The PDK used here is ASAP7 with modified .lib files: the timing, capacitance and power values were changed, while the .lef, .gds and wire RC files are unchanged. All results below are for the modified .lib, and differ from what the original PDK gives.

==> config.mk <==
export PLATFORM = asap7
export DESIGN_NAME = ex_mem_wb_stage_flat
export DESIGN_NICKNAME = d
export VERILOG_FILES = /design/src/rtl/ex_mem_wb_stage_if.sv /design/src/rtl/ex_mem_wb_stage.sv /design/src/flat_wrapper.sv
export SDC_FILE = /design/constraint.sdc
export NUM_CORES = 1
export LEC_CHECK = 0
export BC_NLDM_LIB_FILES = /design/modified/asap7sc7p5t_AO_RVT_FF_nldm_211120.lib /design/modified/asap7sc7p5t_INVBUF_RVT_FF_nldm_220122.lib /design/modified/asap7sc7p5t_OA_RVT_FF_nldm_211120.lib /design/modified/asap7sc7p5t_SIMPLE_RVT_FF_nldm_211120.lib /design/modified/asap7sc7p5t_SEQ_RVT_FF_nldm_220123.lib
export BUFFER_PORTS_ARGS = -buffer_cell BUFx2_ASAP7_75t_R
export CAP_MARGIN = 20
export CORE_UTILIZATION = 55
export CORNER = BC
export CTS_CLUSTER_DIAMETER = 8
export DETAILED_ROUTE_END_ITERATION = 8
export PLACE_DENSITY = 0.83
export SETUP_SLACK_MARGIN = 15.0
export SYNTH_ARGS = -nofsm -noshare
export SYNTH_HDL_FRONTEND = slang
export SYNTH_SLANG_ARGS = --single-unit
export TNS_END_PERCENT = 100
==> constraint.sdc <==
# times in ps, capacitances in fF
create_clock -name CLK -period 282 [get_ports CLK]
set_input_delay 70.5 -clock CLK [delete_from_list [all_inputs] [get_ports CLK]]
set_output_delay 70.5 -clock CLK [all_outputs]
set_load 3 [all_outputs]
==> src/rtl/ex_mem_wb_stage_if.sv <==
// Data-memory request/response bus between the EX/MEM/WB stage and the data cache.
interface ex_mem_wb_stage_if #(
   parameter int DATA_W = 32
);
   logic              dmemREN;
   logic              dmemWEN;
   logic [DATA_W-1:0] dmemaddr;
   logic [DATA_W-1:0] dmemstore;
   logic              dhit;
   logic [DATA_W-1:0] dmemload;

   modport master (
      output dmemREN, dmemWEN, dmemaddr, dmemstore,
      input  dhit, dmemload
   );

   modport slave (
      input  dmemREN, dmemWEN, dmemaddr, dmemstore,
      output dhit, dmemload
   );
endinterface

==> src/rtl/ex_mem_wb_stage.sv <==
// EX/MEM and MEM/WB pipeline registers with the dmem request/dhit sequencer,
// write-back select, sticky halt and a saturating memory-stall counter.
module ex_mem_wb_stage #(
   parameter int DATA_W = 32,
   parameter int CNT_W  = 16
) (
   input  logic                CLK,
   input  logic                nRST,
   input  logic [DATA_W-1:0]   ex_aluout,
   input  logic [DATA_W-1:0]   ex_storedata,
   input  logic [DATA_W-1:0]   ex_npc,
   input  logic [DATA_W-1:0]   ex_upper,
   input  logic [4:0]          ex_wsel,
   input  logic                ex_regwrite,
   input  logic [1:0]          ex_memtoreg,
   input  logic                ex_dmemREN,
   input  logic                ex_dmemWEN,
   input  logic                ex_halt,
   input  logic                flush,
   ex_mem_wb_stage_if.master   dmem,
   output logic                mem_stall,
   output logic                wb_regwrite,
   output logic [4:0]          wb_wsel,
   output logic [DATA_W-1:0]   wb_wdat,
   output logic                halt,
   output logic [CNT_W-1:0]    stall_cycles
);

   typedef enum logic {RUN = 1'b0, HALTED = 1'b1} state_t;

   typedef struct packed {
      logic [DATA_W-1:0] aluout;
      logic [DATA_W-1:0] storedata;
      logic [DATA_W-1:0] npc;
      logic [DATA_W-1:0] upper;
      logic [4:0]        wsel;
      logic              regwrite;
      logic [1:0]        memtoreg;
      logic              ren;
      logic              wen;
      logic              halt;
   } exmem_t;

   state_t            state_q, state_d;
   exmem_t            mem_q, mem_d;
   logic              wb_regwrite_q, wb_regwrite_d;
   logic [4:0]        wb_wsel_q, wb_wsel_d;
   logic [DATA_W-1:0] wb_wdat_q, wb_wdat_d;
   logic              halt_q, halt_d;
   logic [CNT_W-1:0]  cnt_q, cnt_d;

   logic              run;
   logic              mem_req;
   logic              advance;
   logic [DATA_W-1:0] sel_wdat;

   always_ff @(posedge CLK or negedge nRST) begin
      if (!nRST) begin
         state_q       <= RUN;
         mem_q         <= '0;
         wb_regwrite_q <= 1'b0;
         wb_wsel_q     <= '0;
         wb_wdat_q     <= '0;
         halt_q        <= 1'b0;
         cnt_q         <= '0;
      end else begin
         state_q       <= state_d;
         mem_q         <= mem_d;
         wb_regwrite_q <= wb_regwrite_d;
         wb_wsel_q     <= wb_wsel_d;
         wb_wdat_q     <= wb_wdat_d;
         halt_q        <= halt_d;
         cnt_q         <= cnt_d;
      end
   end

   always_comb begin
      run     = (state_q == RUN);
      mem_req = mem_q.ren | mem_q.wen;

      // Request lines depend only on registered state, never on dhit.
      // A REN+WEN collision is issued as a store.
      dmem.dmemREN   = run & mem_q.ren & ~mem_q.wen;
      dmem.dmemWEN   = run & mem_q.wen;
      dmem.dmemaddr  = mem_q.aluout;
      dmem.dmemstore = mem_q.storedata;

      mem_stall = run ? (mem_req & ~dmem.dhit) : 1'b1;
      advance   = run & ~mem_stall;

      state_d = state_q;
      if (run && mem_q.halt && !mem_req) state_d = HALTED;

      // Stall wins over flush: the EX/MEM register simply holds.
      mem_d = mem_q;
      if (advance) begin
         mem_d.aluout    = ex_aluout;
         mem_d.storedata = ex_storedata;
         mem_d.npc       = ex_npc;
         mem_d.upper     = ex_upper;
         mem_d.wsel      = ex_wsel;
         mem_d.memtoreg  = ex_memtoreg;
         mem_d.regwrite  = ex_regwrite & ~flush;
         mem_d.ren       = ex_dmemREN  & ~flush;
         mem_d.wen       = ex_dmemWEN  & ~flush;
         mem_d.halt      = ex_halt     & ~flush;
      end

      case (mem_q.memtoreg)
         2'd0:    sel_wdat = mem_q.aluout;
         2'd1:    sel_wdat = dmem.dmemload;
         2'd2:    sel_wdat = mem_q.npc;
         default: sel_wdat = mem_q.upper;
      endcase

      // Any non-advancing edge inserts a write-back bubble so a write never repeats.
      wb_regwrite_d = 1'b0;
      wb_wsel_d     = wb_wsel_q;
      wb_wdat_d     = wb_wdat_q;
      if (advance) begin
         wb_regwrite_d = mem_q.regwrite & (mem_q.wsel != 5'd0);
         wb_wsel_d     = mem_q.wsel;
         wb_wdat_d     = sel_wdat;
      end

      halt_d = halt_q | (state_d == HALTED);

      cnt_d = cnt_q;
      if (run && mem_stall && (cnt_q != {CNT_W{1'b1}})) cnt_d = cnt_q + CNT_W'(1);
   end

   assign wb_regwrite  = wb_regwrite_q;
   assign wb_wsel      = wb_wsel_q;
   assign wb_wdat      = wb_wdat_q;
   assign halt         = halt_q;
   assign stall_cycles = cnt_q;

endmodule

==> src/flat_wrapper.sv <==
// flat-port wrapper written by rule: the top's interface ports become plain ports
module ex_mem_wb_stage_flat 
#(
   parameter int DATA_W = 32,
   parameter int CNT_W  = 16
)
  (CLK, nRST, ex_aluout, ex_storedata, ex_npc, ex_upper, ex_wsel, ex_regwrite, ex_memtoreg, ex_dmemREN, ex_dmemWEN, ex_halt, flush, mem_stall, wb_regwrite, wb_wsel, wb_wdat, halt, stall_cycles, dmem_dmemREN, dmem_dmemWEN, dmem_dmemaddr, dmem_dmemstore, dmem_dhit, dmem_dmemload);
  ex_mem_wb_stage_if #(.DATA_W(DATA_W)) dmem_i ();
  input  logic CLK;
  input  logic nRST;
  input  logic [DATA_W-1:0] ex_aluout;
  input  logic [DATA_W-1:0] ex_storedata;
  input  logic [DATA_W-1:0] ex_npc;
  input  logic [DATA_W-1:0] ex_upper;
  input  logic [4:0] ex_wsel;
  input  logic ex_regwrite;
  input  logic [1:0] ex_memtoreg;
  input  logic ex_dmemREN;
  input  logic ex_dmemWEN;
  input  logic ex_halt;
  input  logic flush;
  output logic mem_stall;
  output logic wb_regwrite;
  output logic [4:0] wb_wsel;
  output logic [DATA_W-1:0] wb_wdat;
  output logic halt;
  output logic [CNT_W-1:0] stall_cycles;
  output wire logic [$bits(dmem_i.dmemREN)-1:0] dmem_dmemREN;
  output wire logic [$bits(dmem_i.dmemWEN)-1:0] dmem_dmemWEN;
  output wire logic [$bits(dmem_i.dmemaddr)-1:0] dmem_dmemaddr;
  output wire logic [$bits(dmem_i.dmemstore)-1:0] dmem_dmemstore;
  input wire logic [$bits(dmem_i.dhit)-1:0] dmem_dhit;
  input wire logic [$bits(dmem_i.dmemload)-1:0] dmem_dmemload;
  assign dmem_dmemREN = dmem_i.dmemREN;
  assign dmem_dmemWEN = dmem_i.dmemWEN;
  assign dmem_dmemaddr = dmem_i.dmemaddr;
  assign dmem_dmemstore = dmem_i.dmemstore;
  assign dmem_i.dhit = dmem_dhit;
  assign dmem_i.dmemload = dmem_dmemload;
  ex_mem_wb_stage #(.DATA_W(DATA_W), .CNT_W(CNT_W)) u_core (.CLK(CLK), .nRST(nRST), .ex_aluout(ex_aluout), .ex_storedata(ex_storedata), .ex_npc(ex_npc), .ex_upper(ex_upper), .ex_wsel(ex_wsel), .ex_regwrite(ex_regwrite), .ex_memtoreg(ex_memtoreg), .ex_dmemREN(ex_dmemREN), .ex_dmemWEN(ex_dmemWEN), .ex_halt(ex_halt), .flush(flush), .dmem(dmem_i), .mem_stall(mem_stall), .wb_regwrite(wb_regwrite), .wb_wsel(wb_wsel), .wb_wdat(wb_wdat), .halt(halt), .stall_cycles(stall_cycles));
endmodule
==> asap7_excerpts/config.mk <==
# Excerpt of asap7/config.mk
# A value set with ?= is a default, which the design's own settings replace.
export DONT_USE_CELLS          = *x1p*_ASAP7* *xp*_ASAP7*
export DONT_USE_CELLS          += SDF* ICG*
export MIN_ROUTING_LAYER       ?= M2
export MIN_CLK_ROUTING_LAYER   ?= M4
export MAX_ROUTING_LAYER       ?= M7
==> asap7_excerpts/tech.lef <==
# Excerpt of asap7/lef/asap7_tech_1x_201209.lef
LAYER M2
  TYPE ROUTING ;
  DIRECTION HORIZONTAL ;
  WIDTH 0.018 ;
  PITCH 0.045 0.036 ;
END M2
LAYER M3
  TYPE ROUTING ;
  DIRECTION VERTICAL ;
  PITCH 0.036 ;
  WIDTH 0.018 ;
END M3
LAYER M4
  TYPE ROUTING ;
  DIRECTION HORIZONTAL ;
  PITCH 0.048 ;
  WIDTH 0.024 ;
END M4
LAYER M5
  TYPE ROUTING ;
  DIRECTION VERTICAL ;
  PITCH 0.048 ;
  WIDTH 0.024 ;
END M5
LAYER M6
  TYPE ROUTING ;
  DIRECTION HORIZONTAL ;
  PITCH 0.064 ;
  WIDTH 0.032 ;
END M6
LAYER M7
  TYPE ROUTING ;
  DIRECTION VERTICAL ;
  PITCH 0.064 ;
  WIDTH 0.032 ;
  TYPE ROUTING ;
  DIRECTION VERTICAL ;
END M7
# Excerpt of asap7/lef/asap7sc7p5t_28_R_1x_220121a.lef
SITE asap7sc7p5t
  CLASS CORE ;
  SIZE 0.054 BY 0.270 ;
END asap7sc7p5t
==> asap7_excerpts/setRC.tcl <==
# Excerpt of asap7/setRC.tcl
# Resistance in kohm and capacitance in fF, per um of wire. Final timing uses extracted values instead.
set_layer_rc -layer M2 -resistance 4.62311E-02 -capacitance 1.84542E-01
set_layer_rc -layer M3 -resistance 3.63251E-02 -capacitance 1.53955E-01
set_layer_rc -layer M4 -resistance 2.03083E-02 -capacitance 1.89434E-01
set_layer_rc -layer M5 -resistance 1.93005E-02 -capacitance 1.71593E-01
set_layer_rc -layer M6 -resistance 1.18619E-02 -capacitance 1.76146E-01
set_layer_rc -layer M7 -resistance 1.25311E-02 -capacitance 1.47030E-01
set_wire_rc -signal -resistance 3.23151E-02 -capacitance 1.73323E-01
set_wire_rc -clock -resistance 5.13971E-02 -capacitance 1.44549E-01
==> asap7_excerpts/modified/cells.lib <==
/* modified .lib (not the original values) */
/* An excerpt, not the whole library; the values are the modified ones that the flow read. Cells:
   for some kinds of gate, the type with the most instances after synthesis of run 1. Some cells of
   the worst setup path after synthesis of run 1 are included. Delay tables are given for some arcs
   of that path, cut to the rows and columns near its slews and loads. Of an arc's conditions, only
   those that set its delay on the path are kept. The other tables are samples, cut to their first
   index points. Units and nominal conditions, the same in each file, are given once. Everything
   else is left out. */
/* /design/modified/asap7sc7p5t_AO_RVT_FF_nldm_211120.lib (modified) */
library (asap7sc7p5t_AO_RVT_FF_nldm_211120) {
  delay_model : table_lookup;
  capacitive_load_unit (1,ff);
  leakage_power_unit : "1pW";
  time_unit : "1ps";
  voltage_unit : "1V";
  nom_voltage : 0.77;
  lu_table_template (delay_template_7x7_x1) {
    variable_1 : input_net_transition;
    variable_2 : total_output_net_capacitance;
  }
  power_lut_template (power_template_7x7_x1) {
    variable_1 : input_transition_time;
    variable_2 : total_output_net_capacitance;
  }
  cell (AO21x1_ASAP7_75t_R) {
    area : 0.08748;
    leakage_power () {
      value : 118.922;
    }
    pin (Y) {
      direction : output;
      function : "(A1 * A2) + (B)";
      max_capacitance : 46.08;
      timing () {
        related_pin : "B";
        timing_sense : positive_unate;
        timing_type : combinational;
        when : "(!A1 * A2)";
        cell_fall (delay_template_7x7_x1) {
          index_1 ("5, 10");
          index_2 ("0.72, 1.44, 2.88");
          values ( \
            "15.2856, 17.5123, 21.3805", \
            "16.4227, 18.6511, 22.5079" \
          );
        }
      }
      internal_power () {
        related_pin : "B";
        when : "(!A1 * !A2)";
        rise_power (power_template_7x7_x1) {
          index_1 ("5, 10");
          index_2 ("0.72, 1.44, 2.88");
          values ( \
            "0.1283, 0.134336, 0.13957", \
            "0.122139, 0.127106, 0.132524" \
          );
        }
      }
    }
    pin (A1) {
      direction : input;
      capacitance : 0.706809;
    }
    pin (A2) {
      direction : input;
      capacitance : 0.722957;
    }
    pin (B) {
      direction : input;
      capacitance : 0.723288;
    }
  }
}
/* /design/modified/asap7sc7p5t_INVBUF_RVT_FF_nldm_220122.lib (modified) */
library (asap7sc7p5t_INVBUF_RVT_FF_nldm_211120) {
  lu_table_template (delay_template_7x7_x1) {
    variable_1 : input_net_transition;
    variable_2 : total_output_net_capacitance;
  }
  cell (BUFx12f_ASAP7_75t_R) {
    area : 0.26244;
    pin (Y) {
      direction : output;
      function : "A";
      max_capacitance : 368.64;
      timing () {
        related_pin : "A";
        timing_sense : positive_unate;
        timing_type : combinational;
        cell_rise (delay_template_7x7_x1) {
          index_1 ("5, 10, 20");
          index_2 ("5.76, 11.52, 23.04");
          values ( \
            "15.1827, 17.5813, 21.7285", \
            "17.1442, 19.5376, 23.6812", \
            "20.354, 22.775, 26.9361" \
          );
        }
      }
    }
    pin (A) {
      direction : input;
      capacitance : 3.66847;
    }
  }
  cell (BUFx2_ASAP7_75t_R) {
    area : 0.0729;
    leakage_power () {
      value : 99.1556;
    }
    pin (Y) {
      direction : output;
      function : "A";
      max_capacitance : 92.16;
    }
    pin (A) {
      direction : input;
      capacitance : 0.813629;
    }
  }
  cell (BUFx3_ASAP7_75t_R) {
    area : 0.08748;
    pin (Y) {
      direction : output;
      function : "A";
      max_capacitance : 92.16;
      timing () {
        related_pin : "A";
        timing_sense : positive_unate;
        timing_type : combinational;
        cell_fall (delay_template_7x7_x1) {
          index_1 ("5, 10");
          index_2 ("5.76, 11.52");
          values ( \
            "21.2877, 27.4767", \
            "23.3624, 29.5539" \
          );
        }
      }
    }
    pin (A) {
      direction : input;
      capacitance : 0.977853;
    }
  }
  cell (BUFx6f_ASAP7_75t_R) {
    area : 0.1458;
    pin (Y) {
      direction : output;
      function : "A";
      max_capacitance : 184.32;
      timing () {
        related_pin : "A";
        timing_sense : positive_unate;
        timing_type : combinational;
        cell_fall (delay_template_7x7_x1) {
          index_1 ("5, 10, 20");
          index_2 ("2.88, 5.76, 11.52");
          values ( \
            "15.0441, 17.148, 20.6835", \
            "17.241, 19.3295, 22.8911", \
            "21.2084, 23.3293, 26.8256" \
          );
        }
      }
    }
    pin (A) {
      direction : input;
      capacitance : 1.87976;
    }
  }
  cell (INVx1_ASAP7_75t_R) {
    area : 0.04374;
    leakage_power () {
      value : 51.8598;
    }
    pin (Y) {
      direction : output;
      function : "!A";
      max_capacitance : 46.08;
    }
    pin (A) {
      direction : input;
      capacitance : 0.704227;
    }
  }
  cell (INVx5_ASAP7_75t_R) {
    area : 0.10206;
    pin (Y) {
      direction : output;
      function : "!A";
      max_capacitance : 184.32;
      timing () {
        related_pin : "A";
        timing_sense : negative_unate;
        timing_type : combinational;
        cell_rise (delay_template_7x7_x1) {
          index_1 ("10, 20");
          index_2 ("5.76, 11.52, 23.04");
          values ( \
            "7.20098, 10.065, 15.7254", \
            "9.44171, 13.0757, 18.8769" \
          );
        }
      }
    }
    pin (A) {
      direction : input;
      capacitance : 3.32527;
    }
  }
}
/* /design/modified/asap7sc7p5t_OA_RVT_FF_nldm_211120.lib (modified) */
library (asap7sc7p5t_OA_RVT_FF_nldm_211120) {
  lu_table_template (delay_template_7x7_x1) {
    variable_1 : input_net_transition;
    variable_2 : total_output_net_capacitance;
  }
  cell (OA21x2_ASAP7_75t_R) {
    area : 0.10206;
    leakage_power () {
      value : 144.439;
    }
    pin (Y) {
      direction : output;
      function : "(A1 * B) + (A2 * B)";
      max_capacitance : 92.16;
      timing () {
        related_pin : "A1";
        timing_sense : positive_unate;
        timing_type : combinational;
        cell_rise (delay_template_7x7_x1) {
          index_1 ("5, 10");
          index_2 ("1.44, 2.88, 5.76");
          values ( \
            "16.2535, 18.8833, 23.3879", \
            "17.7722, 20.4027, 24.9038" \
          );
        }
      }
    }
    pin (A1) {
      direction : input;
      capacitance : 0.630724;
    }
    pin (A2) {
      direction : input;
      capacitance : 0.66146;
    }
    pin (B) {
      direction : input;
      capacitance : 0.649047;
    }
  }
}
/* /design/modified/asap7sc7p5t_SIMPLE_RVT_FF_nldm_211120.lib (modified) */
library (asap7sc7p5t_SIMPLE_RVT_FF_nldm_250407) {
  lu_table_template (delay_template_7x7) {
    variable_1 : input_net_transition;
    variable_2 : total_output_net_capacitance;
  }
  power_lut_template (power_template_7x7) {
    variable_1 : input_transition_time;
    variable_2 : total_output_net_capacitance;
  }
  cell (AND2x4_ASAP7_75t_R) {
    area : 0.1458;
    pin (Y) {
      direction : output;
      function : "(A * B)";
      max_capacitance : 184.32;
      timing () {
        related_pin : "B";
        timing_sense : positive_unate;
        timing_type : combinational;
        cell_fall (delay_template_7x7) {
          index_1 ("10, 20");
          index_2 ("2.88, 5.76");
          values ( \
            "13.8544, 15.8942", \
            "16.7305, 18.77" \
          );
        }
      }
    }
    pin (A) {
      direction : input;
      capacitance : 1.33138;
    }
    pin (B) {
      direction : input;
      capacitance : 1.28301;
    }
  }
  cell (AND3x1_ASAP7_75t_R) {
    area : 0.08748;
    cell_leakage_power : 62.5478;
    leakage_power () {
      value : 62.5478;
    }
    pin (Y) {
      direction : output;
      function : "(A * B * C)";
      max_capacitance : 46.08;
      internal_power () {
        related_pin : "C";
        rise_power (power_template_7x7) {
          index_1 ("5, 10");
          index_2 ("0.72, 1.44");
          values ( \
            "0.362125, 0.371959", \
            "0.351447, 0.361175" \
          );
        }
      }
    }
    pin (A) {
      direction : input;
      capacitance : 0.77092;
    }
    pin (B) {
      direction : input;
      capacitance : 0.722687;
    }
    pin (C) {
      direction : input;
      capacitance : 0.761592;
    }
  }
  cell (NAND2x1_ASAP7_75t_R) {
    area : 0.08748;
    cell_leakage_power : 80.3251;
    leakage_power () {
      value : 80.3251;
    }
    pin (Y) {
      direction : output;
      function : "(!A) + (!B)";
      max_capacitance : 46.08;
      timing () {
        related_pin : "A";
        timing_sense : negative_unate;
        timing_type : combinational;
        cell_rise (delay_template_7x7) {
          index_1 ("5, 10");
          index_2 ("0.72, 1.44, 2.88");
          values ( \
            "6.4366, 8.09848, 11.3289", \
            "7.797, 9.46881, 12.7212" \
          );
        }
      }
    }
    pin (A) {
      direction : input;
      capacitance : 1.55373;
    }
    pin (B) {
      direction : input;
      capacitance : 1.55599;
    }
  }
  cell (NOR2x1_ASAP7_75t_R) {
    area : 0.08748;
    cell_leakage_power : 63.7633;
    leakage_power () {
      value : 63.7633;
    }
    pin (Y) {
      direction : output;
      function : "(!A * !B)";
      max_capacitance : 46.08;
      timing () {
        related_pin : "A";
        timing_sense : negative_unate;
        timing_type : combinational;
        cell_rise (delay_template_7x7) {
          index_1 ("5, 10, 20");
          index_2 ("0.72, 1.44, 2.88");
          values ( \
            "5.83477, 7.45926, 10.6366", \
            "6.88282, 8.55916, 11.7524", \
            "8.23304, 10.2317, 13.7799" \
          );
        }
      }
    }
    pin (A) {
      direction : input;
      capacitance : 1.64505;
    }
    pin (B) {
      direction : input;
      capacitance : 1.66733;
    }
  }
  cell (OR4x2_ASAP7_75t_R) {
    area : 0.11664;
    cell_leakage_power : 230.575;
    leakage_power () {
      value : 230.575;
    }
    pin (Y) {
      direction : output;
      function : "(A) + (B) + (C) + (D)";
      max_capacitance : 92.16;
      timing () {
        related_pin : "A";
        timing_sense : positive_unate;
        timing_type : combinational;
        cell_rise (delay_template_7x7) {
          index_1 ("5, 10, 20");
          index_2 ("1.44, 2.88, 5.76");
          values ( \
            "14.1936, 16.917, 21.8308", \
            "16.0978, 18.8203, 23.7464", \
            "19.1569, 21.9147, 26.8681" \
          );
        }
      }
    }
    pin (A) {
      direction : input;
      capacitance : 0.716079;
    }
    pin (B) {
      direction : input;
      capacitance : 0.669227;
    }
    pin (C) {
      direction : input;
      capacitance : 0.666734;
    }
    pin (D) {
      direction : input;
      capacitance : 0.686389;
    }
  }
  cell (TIEHIx1_ASAP7_75t_R) {
    area : 0.04374;
    cell_leakage_power : 1.26268;
    leakage_power () {
      value : 1.26268;
    }
    pin (H) {
      direction : output;
      function : "1";
    }
  }
  cell (XNOR2x2_ASAP7_75t_R) {
    area : 0.16038;
    cell_leakage_power : 166.714;
    leakage_power () {
      value : 166.714;
    }
    pin (Y) {
      direction : output;
      function : "(A * B) + (!A * !B)";
      max_capacitance : 92.16;
      timing () {
        related_pin : "A";
        timing_sense : non_unate;
        timing_type : combinational;
        cell_rise (delay_template_7x7) {
          index_1 ("5, 10, 20");
          index_2 ("1.44, 2.88");
          values ( \
            "19.0765, 21.1625", \
            "20.1394, 22.2304", \
            "21.9999, 24.0882" \
          );
        }
      }
    }
    pin (A) {
      direction : input;
      capacitance : 1.36362;
    }
    pin (B) {
      direction : input;
      capacitance : 1.27807;
    }
  }
}
/* /design/modified/asap7sc7p5t_SEQ_RVT_FF_nldm_220123.lib (modified) */
library (asap7sc7p5t_SEQ_RVT_FF_nldm_220123) {
  lu_table_template (delay_template_7x7) {
    variable_1 : input_net_transition;
    variable_2 : total_output_net_capacitance;
  }
  power_lut_template (passive_power_template_7x1) {
    variable_1 : input_transition_time;
  }
  cell (DFFASRHQNx1_ASAP7_75t_R) {
    area : 0.37908;
    leakage_power () {
      value : 259.313;
    }
    pin (QN) {
      direction : output;
      function : "IQN";
      max_capacitance : 46.08;
      timing () {
        related_pin : "CLK";
        timing_sense : non_unate;
        timing_type : rising_edge;
        cell_rise (delay_template_7x7) {
          index_1 ("5, 10");
          index_2 ("0.72, 1.44, 2.88");
          values ( \
            "43.9632, 48.1662, 55.1034", \
            "45.7662, 49.9812, 56.9217" \
          );
        }
      }
    }
    pin (CLK) {
      direction : input;
      capacitance : 0.72957;
      internal_power () {
        when : "(!D * !RESETN * !SETN * !QN)";
        rise_power (passive_power_template_7x1) {
          index_1 ("5, 10");
          values ( \
            "0.28767, 0.283508" \
          );
        }
      }
    }
    pin (D) {
      direction : input;
      capacitance : 0.903972;
    }
    pin (RESETN) {
      direction : input;
      capacitance : 1.16422;
    }
    pin (SETN) {
      direction : input;
      capacitance : 1.68847;
    }
    ff (IQN,IQNN) {
      clear : "!SETN";
      clocked_on : "CLK";
      next_state : "!D";
      preset : "!RESETN";
    }
  }
}
The following results are with the modified .lib, not the original.
=== Word level (Yosys, flattened, before mapping) ===
Index checks and enable logic that the tools add are counted.

* Output and inout port bits: 122
* Bits in registers: 195
* Logic and storage cells: 48
* Bits of input ports: 175

* Reduce and logical (&&, ||, !) cells: 7
* Mux-type cells: 4
* $add $sub $neg: 1
* Bitwise gates (word level): 17
* Equality and inequality tests: 3

{| class="wikitable"
|+ Operators with widths
! cell !! number
|-
| $pmux 32 s3 || 1
|-
| $add 16x1->16 const B || 1
|-
| $ne 16x16->1 const B || 1
|-
| $and 1x1->1 || 10
|-
| $not 1->1 || 5
|-
| $reduce_bool 5->1 || 1
|-
| $logic_and 1x1->1 || 4
|-
| $mux 1 || 3
|-
| $eq 2x1->1 const B || 1
|-
| $eq 2x2->1 const B || 1
|-
| $logic_not 2->1 || 1
|-
| $or 1x1->1 || 2
|-
| $logic_not 1->1 || 1
|}

=== Depth between registers and ports, before layout ===
Gate-level depths: netlist of run 1.

* Depth after elaboration: 6
* Depth in mapped cells: 8
* Gate-level depth less buffers: 5

=== Worst setup path before layout of run 1 ===
Ideal clock, no wire load.

* Path type: input port to output port
* Start point: input port dmem_dhit
* End point: output port mem_stall
* Path buffers: 4
* Data arrival time: 206.4 ps
* Stages on the path: 7
* Required time: 211.5 ps
* Slack: 5.0 ps
* Cell sequence: AO21x1 BUFx3 AND2x4 BUFx6f INVx5 BUFx12f BUFx6f

* Word-level cells in the longest chain between the ends: 3

{| class="wikitable"
|+ RTL lines
! what !! line !! text
|-
| from (decl) || flat_wrapper.sv:32 || <nowiki>input wire logic [$bits(dmem_i.dhit)-1:0] dmem_dhit;</nowiki>
|-
| $not 1->1 || ex_mem_wb_stage.sv:88 || <nowiki>mem_stall = run ? (mem_req & ~dmem.dhit) : 1'b1;</nowiki>
|-
| $and 1x1->1 || ex_mem_wb_stage.sv:88 ||
|-
| $mux 1 || ex_mem_wb_stage.sv:88 ||
|-
| to (decl) || flat_wrapper.sv:22 || <nowiki>output logic mem_stall;</nowiki>
|}

Every way passes these cells.

=== Final worst setup path of run 1 ===
* Start point: register u_core.state_q
* End point: output port dmem_dmemREN

* Word-level cells in the longest chain between the ends: 3

{| class="wikitable"
|+ RTL lines
! what !! line !! text
|-
| from (decl) || ex_mem_wb_stage.sv:44 || <nowiki>state_t state_q, state_d;</nowiki>
|-
| from (signal assigned) || ex_mem_wb_stage.sv:67 || <nowiki>state_q <= state_d;</nowiki>
|-
| $not 1->1 || ex_mem_wb_stage.sv:78 || <nowiki>run = (state_q == RUN);</nowiki>
|-
| $and 1x1->1 (2 in series) || ex_mem_wb_stage.sv:83 || <nowiki>dmem.dmemREN = run & mem_q.ren & ~mem_q.wen;</nowiki>
|-
| to (decl) || flat_wrapper.sv:28 || <nowiki>output wire logic [$bits(dmem_i.dmemREN)-1:0] dmem_dmemREN;</nowiki>
|}

Every way passes these cells.

=== Cells and area after synthesis of run 1, for the excerpt's cell types ===
{| class="wikitable"
|+ Cells by type
! library cell !! number !! area of all instances (um^2)
|-
| DFFASRHQNx1 || 195 || 73.921
|-
| AO21x1 || 173 || 15.134
|-
| INVx1 || 162 || 7.086
|-
| BUFx2 || 123 || 8.967
|-
| AND3x1 || 104 || 9.098
|-
| NOR2x1 || 42 || 3.674
|-
| OA21x2 || 38 || 3.878
|-
| NAND2x1 || 37 || 3.237
|-
| XNOR2x2 || 7 || 1.123
|-
| BUFx3 || 7 || 0.612
|-
| BUFx12f || 4 || 1.050
|-
| OR4x2 || 4 || 0.467
|-
| BUFx6f || 3 || 0.437
|-
| AND2x4 || 1 || 0.146
|-
| INVx5 || 1 || 0.102
|-
| TIEHIx1 || 1 || 0.044
|-
| other types (15) || 157 || 19.683
|-
| all cells || 1059 || 148.658
|}

=== Slew, load and delay along the worst setup path after synthesis of run 1 ===
Ideal clock, no wire load.

* Path type: input port to output port
* Arrival at the input port: 70.5 ps

{| class="wikitable"
|+ Arcs
! library cell !! pins !! edges !! input transition (ps) !! load capacitance (fF) !! cell delay (ps)
|-
| AO21x1 || B -> Y || fall -> fall || 0.0 || 0.98 || 14.9
|-
| BUFx3 || A -> Y || fall -> fall || 9.1 || 7.37 || 24.7
|-
| AND2x4 || B -> Y || fall -> fall || 19.8 || 1.87 || 16.0
|-
| BUFx6f || A -> Y || fall -> fall || 7.0 || 10.57 || 21.0
|-
| INVx5 || A -> Y || fall -> rise || 16.0 || 10.99 || 11.6
|-
| BUFx12f || A -> Y || rise -> rise || 15.5 || 18.43 || 23.8
|-
| BUFx6f || A -> Y || rise -> rise || 18.8 || 9.51 || 24.0
|}

* Data arrival time: 206.4 ps
* Required time: 211.5 ps
* Slack: 5.1 ps

The following results are with the modified .lib, not the original.
==> qor.txt, run 1 <==
Status: complete, but fails checks
Failing checks: setup timing
Die area: 340.0 sq um
Diode count: 0
Reg-to-reg endpoint: u_core.wb_wdat[16]$_DFFE_PN0P_
Core Util, Final: 0.7455
Syn avg cell area: 0.1404 sq um
Critical Path AT: 232 ps
Worst hold slack: 2.936 ps
Ys async rst share: 1.000
Max Slew Vio Count: 0
Crit path to: dmem_dmemREN
Largest net degree at the start of global routing: 104
TritonCTS clock tree: built
Via-to-Cell Ratio: 6.737
Vias post-DR: 12,080
1st-iter DRT viols: 329
CP Capture Type: output port
Die H: 18.44 microns
Clock transition at the registers of the reported paths: 24 ps
Initial Utilization: 0.5608
Crit-path max FO: 4
Setup-violating endpoint count in the final report: 3
FP Rows: 60
Crit path buf inv count: 2
Initial DRT Pass Iterations: 4
Static leakage: 121.4 nW
Root Buffer: BUFx4
Worst vdd rail ir drop: 13,260 uV
Crit path launch type: register
CP max stage delay: 72 ps
H-Tree Depth: 4
Number of global-route vias before repair: 11,010
Total stage count of the critical path: 3
R2r startpoint: u_core.mem_q[1]$_DFFE_PN0P_
Max cap viols: 0
Xor/xnor share of the synthesized area: 0.009906
Cell area after layout: 197.6 sq um
Min-delay worst type: input port to register
Commonest non-fill, non-tap cell in the layout: BUFx2
Worst-margin pin slew: 200.2 ps
Yosys reg bits: 195
DP Wirelength: 2.436 mm
Area delta synth->final: 32.92%
Seq/Total Area, Yosys: 0.4973
RSZ-0062 raised after global routing: true
TritonCTS Buffers: 17
Endpoint required time on the critical path: 212 ps
Fin. Hold Viols: 0
Setup ws final: -20.82 ps
Worst slack, placed: 14.62 ps
Final net count: 1,835
Core area: 265.1 sq um
DR DRC count: 0
Worst path cell trace: BUFx6f -> AND3x1 -> BUFx3
Area after DPL: 174.6 sq um
Post-synthesis cell type count: 31
R2R Setup Slk: 15 ps
Gr ovfl total: 0
Most frequent cells in the layout: BUFx2, DFFASRHQNx1, TIEHIx1, AO21x1, INVx1
Worst Setup Path Type: register to output port
Compound-Gate Fraction of Synth Area: 0.2060
Largest delay share family, worst path: flip-flops
ANT nets after route: 0
Largest family of logic cells by synthesized area: compound AO/OA/AOI/OAI gates
First-pass GRT wire length: 5.733 mm
Prevailing post-synth register cell: DFFASRHQNx1
Placer Congestion: 0.5459
WL final: 3.777 mm
Port Buffers: 296
YS warnings: 1
Synthesized instance count: 1,059
Filler Cells Inserted: 1,128
Pwr dens: 27,820 nW/um^2
Share of the clock period used by the worst path: 1.074
Max Clock Freq: 3.302 GHz
Io pins: 297
Adder-Cell Fraction of Synth Area: 0
CTS sink count: 195
Slew headroom: 0.3744
Mapped cell area: 148.7 sq um
Clock latency on the worst-skew pair: 100 ps
Post-synthesis simple-gate area fraction: 0.1638
R2R depth: 5
Final Critical Period: 302.8 ps
Die Wd: 18.44 microns
Share of layout cells above drive strength 1: 0.4471
Slowest cell on the critical path: DFFASRHQNx1
Critical Path Start: u_core.state_q$_DFF_PN0_
Global Route Usage Sum: 0.1304
Clock Path Buffers: 2
Clk_skew: 9.658 ps
WL/cell: 2.107 microns
-- state kept, by name, summed over array words and instances, names as in the netlist --
name and flops:
u_core.mem_q 75, u_core.dmem.dmemaddr 32, u_core.dmem.dmemstore 32, u_core.wb_wdat 32, u_core.stall_cycles 16, u_core.wb_wsel 5, u_core.halt 1, u_core.state_q 1
u_core.wb_regwrite 1
-- synthesized netlist by cell type (2+ instances only) --
master | instances | area share
AND2x2 | 66 | 0.039
AND3x1 | 104 | 0.061
AND5x1 | 2 | 0.0016
AO21x1 | 173 | 0.10
AOI21x1 | 3 | 0.0024
BUFx12f | 4 | 0.0071
BUFx2 | 123 | 0.060
BUFx3 | 7 | 0.0041
BUFx6f | 3 | 0.0029
DFFASRHQNx1 | 195 | 0.50
INVx1 | 162 | 0.048
NAND2x1 | 37 | 0.022
NOR2x1 | 42 | 0.025
NOR3x1 | 2 | 0.0022
OA211x2 | 32 | 0.025
OA21x2 | 38 | 0.026
OA31x2 | 32 | 0.047
OAI21x1 | 2 | 0.0016
OR3x1 | 4 | 0.0024
OR3x2 | 4 | 0.0027
OR4x1 | 4 | 0.0027
OR4x2 | 4 | 0.0031
XNOR2x1 | 2 | 0.0024
XNOR2x2 | 7 | 0.0076
-- final cells by class --
type                            instances  area, sq um  area share
Clock inverter                         13        3.324     0.01682
Tap cell                              120        3.499     0.01771
Timing Repair Buffer                  524        40.81      0.2065
Timing Repair inverter                  1      0.08748   0.0004427
Inverter                              163        7.348     0.03719
Clock buffer                           19        3.601     0.01822
Tie cell                              195        8.529     0.04316
Multi-Input combinational cell        563        56.48      0.2858
Sequential cell                       195        73.92      0.3741
-- power breakdown --
part,internal (mW),switching (mW)
Clock,0.362,0.588
Sequential,1.50,0.273
Combinational,1.24,1.53
-- routing by layer --
| layer | share of wire | wire, microns | GRT usage | vias up |
|---|---|---|---|---|
| M5 | 0.046 | 172 | 0.04099 | 2 |
| M1 | - | - | - | 4379 |
| M6 | 0 | 0 | 0 | 0 |
| M2 | 0.31 | 1185 | 0.3010 | 6334 |
| M7 | 0 | 0 | 0 | - |
| M3 | 0.49 | 1851 | 0.2633 | 1194 |
| M4 | 0.15 | 567 | 0.03855 | 171 |
-- worst min-delay path, stage by stage --
cell	delay [ps]
BUFx2	14
BUFx2	17
AO21x1	16
-- kinds of logic after synthesis --
family | after synthesis
DFF | 195
other | 1
AOI/OAI and AO/OA | 282
buffers and inverters | 300
xor gates and xnor gates | 9
and+or+nand+nor | 272
-- metrics by stage --
step	std cells	total power, mW	setup TNS (ps)
after floorplan	1253	3.996	0
after global placement	1560	4.399	0
after detailed placement	1560	4.429	0
after CTS	1778	5.451	-63.63
after global routing	1793	5.652	-88.22
final	1793	5.498	-59.26
-- worst min path at each step --
stage,startpoint,end,depth (start not counted)
final,ex_npc[23],u_core.mem_q[66]$_DFFE_PN0P_,3
after global placement,u_core.stall_cycles[15]$_DFFE_PN0P_,u_core.stall_cycles[15]$_DFFE_PN0P_,1
after floorplan,u_core.stall_cycles[15]$_DFFE_PN0P_,u_core.stall_cycles[15]$_DFFE_PN0P_,1
after detailed placement,u_core.stall_cycles[15]$_DFFE_PN0P_,u_core.stall_cycles[15]$_DFFE_PN0P_,1
after CTS,ex_npc[24],u_core.mem_q[67]$_DFFE_PN0P_,3
after global routing,flush,u_core.mem_q[1]$_DFFE_PN0P_,4
-- repair_timing --
item                       4_1_cts  5_1_grt
cloned                           2        0
hold endpoints to repair       169        7
hold buffers                   166        7
gates resized for setup         24       12
setup buffers                   18        8
pin swaps                        1        1
setup endpoints to repair       17       92
No activity file was read; power rests on OpenSTA's default activity.
==> inputs of run 2 (changes only) <==
CTS_BUF_LIST = BUFx4_ASAP7_75t_R BUFx8_ASAP7_75t_R   (was default)
The following results are with the modified .lib, not the original.
==> run 2 against run 1 <==
Compared with the run above: the flow still finishes with violations (setup timing); worst hold slack improved by 3.0 ps; global-route usage decreased by 0.24 points; sequential cell count unchanged; critical path depth unchanged; register-to-register slack improved by 3 ps; critical path type unchanged; critical endpoint unchanged.
==> qor.txt, run 2 (synthesis gave the netlist of run 1 again) <==
Status: complete, but fails checks
Failing checks: setup timing
Max reg flops: 75
Global Route Usage Sum: 0.1280
Pwr dens: 27,690 nW/um^2
Reg-to-reg endpoint: u_core.wb_wsel[3]$_DFFE_PN0P_
Critical Path Start: u_core.state_q$_DFF_PN0_
1st-iter DRT viols: 341
CTS sink count: 195
Placed cells: 1,560
Worst path cell trace: BUFx6f -> AND3x1 -> BUFx3
First-pass GRT wire length: 5.630 mm
Max Slew Vio Count: 0
Clock latency on the worst-skew pair: 91 ps
Cell Int Power: 3.012 mW
Port Buffers: 296
Clk_skew: 7.681 ps
R2R depth: 6
ANT nets after route: 0
Die H: 18.44 microns
Max cap viols: 0
Initial DRT Pass Iterations: 4
Worst-margin pin slew: 160.0 ps
Root Buffer: BUFx4
Min-delay worst type: input port to register
DR DRC count: 0
Fin cells: 1,757
CP max stage delay: 72 ps
Setup-violating endpoint count in the final report: 3
Critical Path AT: 229 ps
Initial Utilization: 0.5608
Number of global-route vias before repair: 10,760
H-Tree Depth: 4
Switching Fraction: 0.4398
Top reg by flops: u_core.mem_q
Clock power share: 0.159
Setup ws final: -17.22 ps
P_sw: 2.365 mW
Max Clock Freq: 3.342 GHz
Final Critical Period: 299.2 ps
Final net count: 1,799
Diode count: 0
DP Wirelength: 2.436 mm
Crit path to: dmem_dmemREN
R2r startpoint: u_core.mem_q[1]$_DFFE_PN0P_
Die Wd: 18.44 microns
Endpoint required time on the critical path: 212 ps
TritonCTS clock tree: built
Largest net degree at the start of global routing: 104
Placer Congestion: 0.5459
Area delta synth->final: 30.65%
Gr ovfl total: 0
Slowest cell on the critical path: DFFASRHQNx1
RSZ-0062 raised after global routing: true
WL final: 3.697 mm
Vias post-DR: 11,800
FP Rows: 60
Die area: 340.0 sq um
WL/cell: 2.104 microns
Via-to-Cell Ratio: 6.714
Fin. Hold Viols: 0
Slew headroom: 0.5001
TritonCTS Buffers: 17
Worst vdd rail ir drop: 12,540 uV
Commonest non-fill, non-tap cell in the layout: BUFx2
Crit path launch type: register
Core Util, Final: 0.7327
Power Total: 5.377 mW
R2R Setup Slk: 18 ps
Total stage count of the critical path: 3
Clock transition at the registers of the reported paths: 30 ps
Io pins: 297
Crit path buf inv count: 2
CP Capture Type: output port
Crit-path max FO: 4
Share of the clock period used by the worst path: 1.061
Clock Path Buffers: 2
Comb pwr share: 0.511
Filler Cells Inserted: 1,165
Static leakage: 118.6 nW
Flop pwr share: 0.330
Core area: 265.1 sq um
Hold path depth: 3
Largest delay share family, worst path: flip-flops
Share of layout cells above drive strength 1: 0.4349
Worst Setup Path Type: register to output port
Most frequent cells in the layout: BUFx2, DFFASRHQNx1, TIEHIx1, AO21x1, INVx1
## run 2: cell types whose count changed in the layout (fill, tap and decap cells not counted), moves of 4 or more
cell	delta
BUFx10	-16
BUFx2	-28
BUFx3	-5
BUFx6f	-4
BUFx8	+16
## run 2: metrics by stage
stage                     hold WS [ps]  setup TNS (ps)  worst slack (ps)  area, sq um
after floorplan                  46.18               0             10.56        157.4
final                            5.889          -40.48            -17.22        194.2
after CTS                       0.2591          -44.27            -16.78        192.6
after detailed placement         49.41               0             14.62        174.6
after global routing             2.389          -64.42            -25.28        194.2
after global placement           47.79               0             14.98        174.6
## run 2: cell type report
class,count,area (sq um),area share
timing repair inverter,1,0.08748,0.0004504
multi-input combinational,563,56.48,0.2908
tap,120,3.499,0.01802
tie,195,8.529,0.04392
clock buffer,17,2.901,0.01494
timing repair buffer,488,38.01,0.1957
sequential,195,73.92,0.3806
clock inverter,15,3.441,0.01772
inverter,163,7.348,0.03784
## run 2: per-layer routing
| layer | part of all wire | track usage | routed length, microns |
|---|---|---|---|
| M3 | 0.49 | 0.2557 | 1801 |
| M5 | 0.046 | 0.04052 | 169 |
| M7 | 0 | 0 | 0 |
| M2 | 0.32 | 0.2972 | 1182 |
| M6 | 0 | 0 | 0 |
| M4 | 0.15 | 0.03935 | 544 |
## run 2: timing repair
action	4_1_cts	5_1_grt
endpoints found under the setup margin	11	79
cloned	2	0
endpoints found under the hold margin	166	9
setup buffers	12	10
hold buffers	137	4
pin swaps	1	1
gates resized for setup	16	16
## run 2: worst min-delay path by stage
stage | from | to | slack, ps
after detailed placement | u_core.stall_cycles[15]$_DFFE_PN0P_ | u_core.stall_cycles[15]$_DFFE_PN0P_ | 49
after CTS | ex_aluout[29] | u_core.dmem.dmemaddr[29]$_DFFE_PN0P_ | 0.3
after floorplan | u_core.stall_cycles[15]$_DFFE_PN0P_ | u_core.stall_cycles[15]$_DFFE_PN0P_ | 46
final | ex_npc[15] | u_core.mem_q[58]$_DFFE_PN0P_ | 6
after global placement | u_core.stall_cycles[15]$_DFFE_PN0P_ | u_core.stall_cycles[15]$_DFFE_PN0P_ | 48
after global routing | ex_npc[7] | u_core.mem_q[50]$_DFFE_PN0P_ | 2
## run 2: worst register-to-register path, delay by kind of cell (launching register included)
| kind | cells | stage delay [ps] |
|---|---|---|
| buf+inv | 2 | 60 |
| flops | 1 | 61 |
| compound gates | 2 | 47 |
| simple gates | 2 | 80 |
## run 2: power groups by stage
stage          sequential (mW)  clock [mW]  combinational (mW)
4_1_cts                   1.77       0.855                2.70
2_1_floorplan             1.78           0                2.21
3_5_place_dp              1.81           0                2.62
3_3_place_gp              1.80           0                2.60
6_report                  1.77       0.853                2.75
5_1_grt                   1.80       0.886                2.85
==> inputs of run 3 (changes only) <==
==> constraint.sdc (replaced) <==
# times in ps, capacitances in fF
create_clock -name CLK -period 282 [get_ports CLK]
set_input_delay 56.4 -clock CLK [delete_from_list [all_inputs] [get_ports CLK]]
set_output_delay 56.4 -clock CLK [all_outputs]
set_load 3 [all_outputs]
The following results are with the modified .lib, not the original.
==> run 3 against run 2 <==
Compared with the run above: the run still ends with setup timing unresolved; global-route usage increased by 1.4 points; sequential share of layout area shrank 1.5 points; critical path depth rose by 1; die area unchanged; wire length grew 12%; worst setup slack better by 13 ps; worst hold slack worse by 3.5 ps; total power increased by 1.3%; maximum frequency increased by 4.6%.
==> qor.txt, run 3 (synthesis gave the netlist of run 1 again) <==
Status: complete, but fails checks
Failing checks: setup timing
Final setup TNS: -4.141 ps
Die H: 18.44 microns
DR DRC count: 0
Critical Path AT: 230 ps
Port Buffers: 296
Clk_skew: 8.143 ps
Via-to-Cell Ratio: 6.843
Clock Path Buffers: 2
CP max stage delay: 65 ps
Top reg by flops: u_core.mem_q
Clock transition at the registers of the reported paths: 32 ps
Core Util, Final: 0.7638
TritonCTS Buffers: 17
RSZ-0062 raised after global routing: true
Endpoint required time on the critical path: 226 ps
Cell area after layout: 202.4 sq um
Comb pwr share: 0.507
WL final: 4.140 mm
Slowest cell on the critical path: DFFASRHQNx1
Setup ws final: -4.141 ps
Clock latency on the worst-skew pair: 93 ps
Flop pwr share: 0.329
TritonCTS clock tree: built
Initial Utilization: 0.5608
Commonest non-fill, non-tap cell in the layout: BUFx2
ANT nets after route: 0
Core area: 265.1 sq um
Diode count: 0
Clock power share: 0.164
Vias post-DR: 12,820
Io pins: 297
First-pass GRT wire length: 6.194 mm
Share of layout cells above drive strength 1: 0.4701
Worst Setup Path Type: register to output port
Die Wd: 18.44 microns
Worst slack, placed: 15.31 ps
Pwr dens: 26,920 nW/um^2
Final net count: 1,915
Largest net degree at the start of global routing: 104
Initial DRT Pass Iterations: 4
Die area: 340.0 sq um
Max Slew Vio Count: 0
Crit-path max FO: 4
H-Tree Depth: 4
Area after DPL: 174.4 sq um
Most frequent cells in the layout: BUFx2, DFFASRHQNx1, TIEHIx1, AO21x1, INVx1
Min-delay worst type: input port to register
P_sw: 2.430 mW
Area delta synth->final: 36.18%
Gr ovfl total: 0
Fin. Hold Viols: 0
Placer Congestion: 0.5491
Max cap viols: 0
CTS sink count: 195
WL/cell: 2.210 microns
Worst path cell trace: AO21x2 -> AND2x6 -> INVx11 -> BUFx6f
1st-iter DRT viols: 466
Final Critical Period: 286.1 ps
Number of global-route vias before repair: 11,650
Global Route Usage Sum: 0.1423
Hold Path Origin: dmem_dmemload[16]
FP Rows: 60
Crit path launch type: register
Setup-violating endpoint count in the final report: 1
Max Clock Freq: 3.495 GHz
Share of the clock period used by the worst path: 1.015
CP Capture Type: output port
Cell Int Power: 3.018 mW
R2r startpoint: u_core.mem_q[1]$_DFFE_PN0P_
Switching Fraction: 0.4460
Critical Path Start: u_core.mem_q[1]$_DFFE_PN0P_
Slew headroom: 0.2747
Root Buffer: BUFx4
Worst vdd rail ir drop: 13,560 uV
Static leakage: 124.8 nW
DP Wirelength: 2.505 mm
Worst-margin pin slew: 232.1 ps
Max reg flops: 75
run 3: cell count changes in the layout (fill, tap and decap cells not counted), moves of 2 or more:
cell	change
BUFx6f	-6
INVx5	+2
CKINVDCx5p33	-3
BUFx3	-16
INVx2	-6
INVx1	+4
BUFx2	+136
run 3: metrics by stage:
step	hold WS [ps]	total power [mW]	std cells
after detailed placement	49.42	4.430	1560
after global routing	-0.3766	5.585	1873
after CTS	0.001638	5.379	1851
after global placement	47.98	4.389	1560
final	2.426	5.449	1873
after floorplan	36.28	3.996	1253
run 3: area by class of cell:
cell class	count	area (sq um)
timing repair inverter	2	0.1750
timing repair buffer	603	46.12
tap	120	3.499
tie	195	8.529
inverter	163	7.275
clock buffer	17	2.901
multi-input combinational	563	56.54
fill	1093	62.62
clock inverter	15	3.485
sequential	195	73.92
run 3: final timing paths:
path	slack (ps)	end	cells after the start
max	-4	mem_stall	4
min	2	u_core.wb_wdat[16]$_DFFE_PN0P_	4
max reg2reg	15	u_core.mem_q[53]$_DFFE_PN0P_	6
min reg2reg	49	u_core.stall_cycles[15]$_DFFE_PN0P_	1
max in group asynchronous	171	u_core.stall_cycles[2]$_DFFE_PN0P_	3
min in group asynchronous	15	u_core.wb_wdat[16]$_DFFE_PN0P_	3
run 3: timing repair:
item	CTS	global route
resized for setup	19	13
hold buffers	249	21
endpoints found under the hold margin	179	21
pin swaps	2	2
setup buffers	7	1
setup endpoints to repair	3	81
gates cloned	3	1
run 3: power by group through the flow:
stage,clock [mW],sequential [mW],combinational [mW]
2_1_floorplan,0,1.78,2.21
3_3_place_gp,0,1.80,2.59
3_5_place_dp,0,1.81,2.62
4_1_cts,0.889,1.78,2.71
5_1_grt,0.920,1.81,2.85
6_report,0.893,1.79,2.76
run 3: routing by layer:
metal  up-vias  GRT usage  wire [microns]
M3        1371     0.3018            2117
M5           0    0.04571             192
M1        4538          -               -
M7           -          0               0
M4         169    0.04631             674
M6           0          0               0
M2        6739     0.3052            1156
run 3: critical path: cells and delay by family (launching register included):
kind            cells  cell delay (ps)
flops               1               65
buf+inv             2               21
simple gates        1               20
compound gates      1               28
